$ cat config.mk
export PLATFORM = ihp-sg13g2
export DESIGN_NAME = load_store_unit
export DESIGN_NICKNAME = d
export VERILOG_FILES = /design/src/rtl/lsu_pkg.sv /design/src/rtl/load_store_align.sv /design/src/rtl/load_store_unit.sv
export SDC_FILE = /design/constraint.sdc
export NUM_CORES = 1
export LEC_CHECK = 0
export BUFFER_PORTS_ARGS = -buffer_cell sg13g2_buf_2
export CAP_MARGIN = 10
export CORE_MARGIN = 20
export CORE_UTILIZATION = 45
export DETAILED_ROUTE_END_ITERATION = 16
export PLACE_DENSITY = 0.79
export SYNTH_ARGS = -nofsm -noshare
export SYNTH_HDL_FRONTEND = slang
export SYNTH_SLANG_ARGS = --single-unit
$ cat constraint.sdc
create_clock -name clock -period 2.6 [get_ports clock]
set_input_delay 0.13 -clock clock [delete_from_list [all_inputs] [get_ports clock]]
set_output_delay 0.13 -clock clock [all_outputs]
set_load 0.02 [all_outputs]
$ cat src/rtl/lsu_pkg.sv
// Shared definitions for the load/store unit: funct3 codes, FSM states and
// the legality check on funct3.
package lsu_pkg;

  localparam int unsigned WordWidth = 32;

  localparam logic [2:0] F3Lb  = 3'b000;
  localparam logic [2:0] F3Lh  = 3'b001;
  localparam logic [2:0] F3Lw  = 3'b010;
  localparam logic [2:0] F3Lbu = 3'b100;
  localparam logic [2:0] F3Lhu = 3'b101;
  localparam logic [2:0] F3Sb  = 3'b000;
  localparam logic [2:0] F3Sh  = 3'b001;
  localparam logic [2:0] F3Sw  = 3'b010;

  typedef enum logic [2:0] {StIdle, StRead, StWrite, StResp, StError} lsu_state_e;

  function automatic logic illegal_funct3(input logic write, input logic [2:0] f3);
    if (write) begin
      return !(f3 == F3Sb || f3 == F3Sh || f3 == F3Sw);
    end
    return (f3 == 3'b011 || f3 == 3'b110 || f3 == 3'b111);
  endfunction

endpackage

$ cat src/rtl/load_store_align.sv
// Lane selection for loads and stores: extends the addressed load lane, merges
// store bytes into the containing word and flags misaligned accesses.
module load_store_align
  import lsu_pkg::*;
(
  input  logic [2:0]           funct3,
  input  logic [1:0]           lane,
  input  logic [WordWidth-1:0] raw_word,
  input  logic [WordWidth-1:0] store_data,
  output logic [WordWidth-1:0] load_value,
  output logic [WordWidth-1:0] store_word,
  output logic                 misaligned
);

  logic [7:0]  byte_val;
  logic [15:0] half_val;

  always_comb begin
    byte_val = raw_word[{lane, 3'b000} +: 8];
    half_val = lane[1] ? raw_word[31:16] : raw_word[15:0];

    load_value = '0;
    case (funct3)
      F3Lb:    load_value = {{24{byte_val[7]}}, byte_val};
      F3Lh:    load_value = {{16{half_val[15]}}, half_val};
      F3Lw:    load_value = raw_word;
      F3Lbu:   load_value = {24'h000000, byte_val};
      F3Lhu:   load_value = {16'h0000, half_val};
      default: load_value = '0;
    endcase

    // funct3[1:0] encodes the access size for both loads and stores
    store_word = raw_word;
    case (funct3[1:0])
      2'b00:   store_word[{lane, 3'b000} +: 8] = store_data[7:0];
      2'b01:   store_word[{lane[1], 4'b0000} +: 16] = store_data[15:0];
      2'b10:   store_word = store_data;
      default: store_word = raw_word;
    endcase

    misaligned = (funct3[1:0] == 2'b01 && lane[0]) ||
                 (funct3[1:0] == 2'b10 && lane != 2'b00);
  end

endmodule

$ cat src/rtl/load_store_unit.sv
// Data-memory initiator: turns byte-addressed RV32I loads/stores into word
// accesses, with read-modify-write for SB/SH.
module load_store_unit
  import lsu_pkg::*;
#(
  parameter int unsigned DEPTH_WORDS = 1024,
  parameter int unsigned ADDR_WIDTH  = 32
) (
  input  logic                  clock,
  input  logic                  reset,
  input  logic                  req_valid,
  output logic                  req_ready,
  input  logic                  req_write,
  input  logic [2:0]            funct3,
  input  logic [ADDR_WIDTH-1:0] byte_addr,
  input  logic [WordWidth-1:0]  store_data,
  output logic                  resp_valid,
  output logic [WordWidth-1:0]  load_data,
  output logic                  access_error,
  output logic                  mem_read_enable,
  output logic                  mem_write_enable,
  output logic [ADDR_WIDTH-1:0] mem_address,
  output logic [WordWidth-1:0]  mem_write_data,
  input  logic [WordWidth-1:0]  mem_read_data
);

  lsu_state_e           state_q;
  logic                 write_q;
  logic [2:0]           funct3_q;
  logic [1:0]           lane_q;
  logic [WordWidth-1:0] store_data_q;

  logic                  idle;
  logic [2:0]            align_funct3;
  logic [1:0]            align_lane;
  logic [ADDR_WIDTH-1:0] word_index;
  logic                  out_of_range;
  logic                  misaligned;
  logic                  req_error;
  logic [WordWidth-1:0]  load_value;
  logic [WordWidth-1:0]  store_word;

  // In IDLE the aligner checks the incoming request; afterwards it works on
  // the latched request and the word returned by memory.
  always_comb begin
    idle         = (state_q == StIdle);
    align_funct3 = idle ? funct3 : funct3_q;
    align_lane   = idle ? byte_addr[1:0] : lane_q;
    word_index   = {2'b00, byte_addr[ADDR_WIDTH-1:2]};
    out_of_range = word_index >= ADDR_WIDTH'(DEPTH_WORDS);
    req_error    = misaligned | out_of_range | illegal_funct3(req_write, funct3);
  end

  load_store_align u_align (
    .funct3     (align_funct3),
    .lane       (align_lane),
    .raw_word   (mem_read_data),
    .store_data (store_data_q),
    .load_value (load_value),
    .store_word (store_word),
    .misaligned (misaligned)
  );

  always_ff @(posedge clock or posedge reset) begin
    if (reset) begin
      state_q          <= StIdle;
      write_q          <= 1'b0;
      funct3_q         <= '0;
      lane_q           <= '0;
      store_data_q     <= '0;
      req_ready        <= 1'b1;
      resp_valid       <= 1'b0;
      access_error     <= 1'b0;
      load_data        <= '0;
      mem_read_enable  <= 1'b0;
      mem_write_enable <= 1'b0;
      mem_address      <= '0;
      mem_write_data   <= '0;
    end else begin
      resp_valid       <= 1'b0;
      access_error     <= 1'b0;
      load_data        <= '0;
      mem_read_enable  <= 1'b0;
      mem_write_enable <= 1'b0;
      case (state_q)
        StIdle: begin
          if (req_valid) begin
            write_q      <= req_write;
            funct3_q     <= funct3;
            lane_q       <= byte_addr[1:0];
            store_data_q <= store_data;
            req_ready    <= 1'b0;
            if (req_error) begin
              state_q      <= StError;
              resp_valid   <= 1'b1;
              access_error <= 1'b1;
            end else begin
              mem_address <= word_index;
              if (req_write && funct3 == F3Sw) begin
                state_q          <= StWrite;
                mem_write_enable <= 1'b1;
                mem_write_data   <= store_data;
              end else begin
                state_q         <= StRead;
                mem_read_enable <= 1'b1;
              end
            end
          end
        end
        StRead: begin
          if (write_q) begin
            state_q          <= StWrite;
            mem_write_enable <= 1'b1;
            mem_write_data   <= store_word;
          end else begin
            state_q    <= StResp;
            resp_valid <= 1'b1;
            load_data  <= load_value;
          end
        end
        StWrite: begin
          state_q    <= StResp;
          resp_valid <= 1'b1;
        end
        default: begin
          state_q   <= StIdle;
          req_ready <= 1'b1;
        end
      endcase
    end
  end

endmodule

==> metrics.md, run 1 <==
| Metric | Value |
|---|---|
| Worst hold path type | `input pin to register` |
| Worst Path Arrival | `roughly 2.3 ns` |
| Area growth syn-to-layout | `38.71%` |
| Remaining Overflow, GRT | `0` |
| GP Congestion | `around 0.56` |
| Reg clk slew, reported paths | `about 0.03 ns` |
| CTS Buffer Depth | `3` |
| PostCTS Resize Cnt | `0` |
| Leakage component of the power | `between 0.7 and 0.8 uW` |
| CTS root buffer | `buf_8` |
| Initial antenna violation count | `0` |
| #FFs+latches synth | `140` |
| Metal3 wire len | `14290 um` |
| Worst skew pair latency | `between 0.3 and 0.4 ns` |
| Clock sinks | `140` |
| Dpl cells | `860` |
| WS Path Type | `register to register` |
| Fin. Hold Viols | `0` |
| DP Area | `approximately 0.014 mm^2` |
| WL final | `33670 um` |
| Netlist cell types | `34` |
| Wire per inst | `33.67 um` |
| Highest Signal Layer | `Metal5` |
| Drt pass-1 iters | `4` |
| GRT Overall Usage | `between 10% and 20%` |
| Via count | `about 6400` |
| Largest net degree at the start of global routing | `17` |
| Iteration-0 DRC Markers | `roughly 540` |
| DR WL Metal4 | `~2300 um` |
| Final Instance Area | `roughly 0.017 mm^2` |
| Top FF cell, synth | `dfrbpq_1` |
| Antenna cells | `0` |
| CP startpoint kind | `register` |
| Fraction of layout cells with a size suffix above 1 | `between 20% and 30%` |
| Fmax | `about 480 MHz` |
| Hold slack | `between 0.06 and 0.07 ns` |
| Critical path endpoint category | `register` |
| Setup TNS Final | `0 ns` |
| Syn Area/Cell | `between 15 and 20 um^2` |
| Dpl hpwl | `around 25000 um` |
| H-tree levels | `5` |
| Non-Filler Instances | `1000` |
| CTS tree | `built` |
| Number of global-route vias before repair | `~6500` |
| Worst EP required | `around 2.9 ns` |
| Worst Tran Pin Value | `around 0.58 ns` |
| DR DRC count | `0` |
| Skew final | `roughly 0.037 ns` |
| Starting Density | `a little under half` |
| Rel. slew slack | `76.76%` |
| Yosys warnings | `1` |
| Avg Vias per Cell | `6.441` |
| Period minus WS final | `between 2 and 2.5 ns` |
| Metal2 WL | `around 17000 um` |
| Final period util | `79.87%` |
| Port Buffers | `about 200` |
| Cell Rows | `42` |
| Violated checks | `max-fanout violations` |
| Synthesized instance count | `640` |
| Max cap viols | `0` |
| Die area | `between 0.04 and 0.05 mm^2` |
| Pwr per Cell Area | `~370 mW/mm^2` |
| Synthesized area | `~0.012 mm^2` |
| Sequential fraction of the synthesis area | `56.29%` |
| Max-fanout violation count | `1` |
| Tap cells | `0` |
| Final antenna-violating net count | `0` |
| Boundary Pins | `between 200 and 250` |
| Run status | `finished with violations` |
| Die Wd | `roughly 200 um` |
| RSZ-0062 raised after global routing | `false` |
| First-pass GRT wire length | `slightly below 50000 um` |
| Setup-failing EPs final | `0` |
| Pins Over Slew Limit | `0` |
| TritonCTS Buffers | `slightly below 50` |
| Core Area | `approximately 0.026 mm^2` |
| CP max FO | `8` |
| Power Total | `~6300 uW` |
| Worst vdd ir | `between 0.006 and 0.007 V` |
| Number of fill cells in the layout | `~1200` |
| Die Height | `204.6 um` |
| Layout Nets | `1093` |
metrics by stage:
stage	util, %	worst slack [ns]
after global routing	64.86	0.4354
after floorplan	-	1.041
final	64.86	0.5234
after global placement	53.88	0.7024
after detailed placement	53.88	0.6070
after CTS	64.29	0.5367
Yosys cell counts (7+ instances only):
cell type  count  area share [%]
nand3b_1      10             1.0
a22oi_1       23             2.0
o21ai_1       56             4.2
a21oi_1       31             2.3
dfrbpq_1     140              56
nor2_1        34             2.0
nand2_1       58             3.5
buf_2         15             1.1
inv_1         18            0.80
nand2b_1       7            0.52
a21o_1        39             4.1
a221oi_1      35             4.2
buf_1         28             1.7
and2_1        24             1.8
nand3_1       12            0.89
mux2_1        57             8.5
nor2b_1        8            0.60
buf_4         11             1.3
worst paths after layout:
check,from,endpoint,slack [ns],depth (start not counted)
setup / recovery,state_q[1],mem_write_data[2],0.52,9
hold / removal,req_valid,state_q[1],0.06,4
setup reg to reg,state_q[1],mem_write_data[2],0.52,9
hold reg to reg,mem_address[29],mem_address[29],0.27,1
max in group asynchronous,reset,store_data_q[13],1.38,6
min in group asynchronous,reset,mem_address[9],0.40,3
layer usage:
layer | global-route usage, % | up-vias
Metal1 | - | 3105
Metal2 | 26.76 | 3050
Metal3 | 15.68 | 280
Metal4 | 0.3169 | 6
Metal5 | 0 | -
power by group:
| group | internal [uW] | total, uW | switching [uW] |
|---|---|---|---|
| registers | 3030 | 3100 | 67.7 |
| clock network | 1840 | 2630 | 788 |
| logic | 257 | 528 | 271 |
final cells by class:
class	instances	area (um^2)	area share (%)
tie cells	2	14.52	0.08587
flip-flops and latches	140	6858	40.58
inverters	19	110.7	0.6548
clock buffers	49	1504	8.899
repair buffers	352	3638	21.52
clock inverters	12	65.32	0.3864
multi-input cells	426	4712	27.88
critical path, cell delays in order (launching register included):
cell	delay, ns
dfrbpq_1	0.24
nor3_2	0.24
nand2_1	0.27
nor4_2	0.29
a22oi_1	0.21
buf_1	0.19
buf_1	0.16
buf_1	0.20
nand2_1	0.09
o21ai_1	0.08
state kept, by name, summed over array words and instances (netlist names):
name,cells
state_q,3
mem_write_enable,1
resp_valid,1
funct3_q,3
mem_write_data,32
load_data,32
mem_address,30
mem_read_enable,1
store_data_q,32
write_q,1
lane_q,2
access_error,1
req_ready,1
kinds of logic (layout without fill, tap and decap cells):
family,Yosys count,after routing,synth area share [%]
compound gates,187,187,17.12
flops,140,140,56.29
simple gates,180,180,12.82
other cells,1,2,0.05956
buf+inv,73,432,4.988
xor+xnor,2,2,0.2383
mux,57,57,8.488
repair_timing:
item	CTS	global route
setup endpoints to repair	0	0
setup buffers	0	0
hold buffers	70	9
endpoints found under the hold margin	78	10
placed cells by master, fill, tap and decap left out, drive strengths merged, types with 7 or more instances in the layout:
cell type / n
nor3: 7
o21ai: 56
a22oi: 23
nand3: 12
nor2b: 9
nand2b: 7
dfrbpq: 140
nand3b: 10
mux2: 57
dlygate4sd3: 79
a221oi: 35
buf: 322
a21o: 39
inv: 31
nor2: 36
a21oi: 34
nand2: 58
and2: 24
(Power assumes the default switching activity.)
==> run 2: changes to the inputs <==
clock period = 1.9 ns   (was 2.6 ns; I/O delays follow)
==> metrics.md, run 2 (synthesis results as in run 1) <==
| Metric | Value |
|---|---|
| Avg Vias per Cell | `6.397 (-0.69%)` |
| Via count | `6448 (+0.11%)` |
| Antenna cells | `0 (unchanged)` |
| Violated checks | `max-fanout violations` |
| TritonCTS Buffers | `49 (unchanged)` |
| Largest net degree at the start of global routing | `17 (unchanged)` |
| Run status | `finished with violations` |
| Final antenna-violating net count | `0 (unchanged)` |
| Starting Density | `46.76% (unchanged)` |
| Fmax | `552.1 MHz (+15%)` |
| Worst EP required | `2.16 ns (-0.69 ns)` |
| Die area | `0.04184 mm^2 (unchanged)` |
| Worst Tran Pin Value | `0.3183 ns (-0.2644 ns)` |
| Worst Hold Launch | `req_valid` |
| Core Area | `0.02606 mm^2 (unchanged)` |
| Final Instance Area | `0.01698 mm^2 (+0.47%)` |
| GP Congestion | `0.5581 (-0.78%)` |
| H-tree levels | `5 (unchanged)` |
| Highest Signal Layer | `Metal5` |
| Final WS setup | `0.08862 ns (-0.4347 ns)` |
| DR WL Metal4 | `2013 um (-11%)` |
| Rel. slew slack | `87.31% (+11 points)` |
| Worst Path Arrival | `2.07 ns (-0.26 ns)` |
| Port Buffers | `201 (unchanged)` |
| Drt pass-1 iters | `4 (unchanged)` |
| Worst skew pair latency | `0.38 ns (about the same)` |
| CTS root buffer | `buf_8` |
| CP startpoint kind | `register` |
| Leakage component of the power | `0.7236 uW (-0.70%)` |
| Remaining Overflow, GRT | `0 (unchanged)` |
| GRT Overall Usage | `10.55% (+0.19 points)` |
| Initial antenna violation count | `0 (unchanged)` |
| Clock sinks | `140 (unchanged)` |
| Critical R2R Capture | `load_data[0]` |
| Most frequent cells in the layout | `buf_2 (208), dfrbpq_1 (140), dlygate4sd3_1 (78), buf_1 (72), nand2_1 (58)` |
| Iteration-0 DRC Markers | `482 (-9.9%)` |
| Worst hold path type | `input pin to register` |
| Worst vdd ir | `0.009886 V (+54%)` |
| Flop2flop setup slack | `0.09 ns (-0.43 ns)` |
| Hold path cells | `4 (unchanged)` |
| Number of global-route vias before repair | `6498 (+0.70%)` |
| Tap cells | `0 (unchanged)` |
| Reg-to-reg startpoint | `state_q[1]` |
| CTS tree | `built` |
| Regs by FF count | `load_data x32, mem_write_data x32, store_data_q x32` |
| Pwr per Cell Area | `504.9 mW/mm^2 (+37%)` |
| Hold Crit Endpoint | `state_q[1]` |
| Commonest non-fill, non-tap cell in the layout | `buf_2` |
| Fraction of layout cells with a size suffix above 1 | `26.88% (+0.78 points)` |
| Die Height | `204.6 um (unchanged)` |
| Metal3 wire len | `14500 um (+1.4%)` |
| Hold slack | `0.01934 ns (-0.04129 ns)` |
| Final period util | `95.34% (+15 points)` |
| Place WS | `0.2549 ns (-0.3521 ns)` |
| WL final | `33950 um (+0.85%)` |
| R2R cell count | `10 (+1)` |
| DR DRC count | `0 (unchanged)` |
| DP Area | `0.01412 mm^2 (+0.52%)` |
| Critical path endpoint category | `register` |
| CP max FO | `8 (unchanged)` |
| Reg clk slew, reported paths | `0.03 ns (about the same)` |
| Pins Over Slew Limit | `0 (unchanged)` |
| First-pass GRT wire length | `49280 um (+1.7%)` |
| Boundary Pins | `204 (unchanged)` |
| Setup TNS Final | `0 ns (unchanged)` |
| RSZ-0062 raised after global routing | `false` |
| Max-fanout violation count | `1 (unchanged)` |
| WS Path Type | `register to register` |
| Dpl hpwl | `24570 um (about the same)` |
| Wire per inst | `33.68 um (about the same)` |
| Area growth syn-to-layout | `39.37%` |
| Skew final | `0.02007 ns (-0.01699 ns)` |
| CTS Buffer Depth | `3 (unchanged)` |
| Metal2 WL | `17410 um (+2.0%)` |
| Max cap viols | `0 (unchanged)` |
| Cell Rows | `42 (unchanged)` |
| Layout Nets | `1101 (+0.73%)` |
| Fin. Hold Viols | `0 (unchanged)` |
| Period minus WS final | `1.811 ns (-0.2653 ns)` |
| Die Wd | `204.6 um (unchanged)` |
| Setup-failing EPs final | `0 (unchanged)` |
-- run 2: layout make-up --
type	instances	area [um^2]
Multi-Input combinational cell	426	4717
Clock buffer	49	1504
Sequential cell	140	6858
Fill cell	1201	9079
Inverter	19	110.7
Clock inverter	12	65.32
Timing Repair Buffer	360	3712
Tie cell	2	14.52
-- run 2: how the worst max path moves through the flow --
stage / from / slack (ns) / end / cells past startpoint
after floorplan: reset / 0.38 / access_error / 1
after global routing: state_q[1] / 0.02 / load_data[1] / 10
after CTS: state_q[1] / 0.02 / load_data[0] / 9
after detailed placement: byte_addr[14] / 0.25 / mem_write_data[11] / 9
final: state_q[1] / 0.09 / load_data[0] / 10
after global placement: state_q[1] / 0.31 / mem_write_data[12] / 7
-- run 2: through the flow --
stage	utilization, %	instances	total power, uW
finish	65.16	1008	8575
global route	65.16	1008	8791
CTS	65.07	1007	8533
detailed placement	54.16	868	4862
global placement	54.16	868	4851
floorplan	-	641	4627
-- run 2: layer usage --
metal	vias up	GRT usage [%]
Metal3	281	15.97
Metal1	3121	-
Metal4	10	0.4437
Metal5	-	0
Metal2	3036	27.10
-- run 2: worst max-delay path: stages (launching register included) --
cell and delay, ns:
dfrbpq_1 0.24, nor3_2 0.13, buf_2 0.16, buf_1 0.17, a221oi_1 0.08, a21oi_2 0.13
nand3b_1 0.11, buf_4 0.12, a22oi_1 0.09, a21oi_1 0.10, dlygate4sd3_1 0.38
-- run 2: report_power, final --
part	internal [uW]	total, uW	switching, uW
registers	4140	4240	97.4
logic	356	719	363
clock network	2510	3610	1100
total	7010	8570	1560
-- run 2: repair_timing --
item / 4_1_cts / 5_1_grt
setup buffers: 0 / 1
setup endpoints to repair: 0 / 4
endpoints found under the hold margin: 97 / 0
gates resized for setup: 0 / 4
hold buffers: 78 / 0
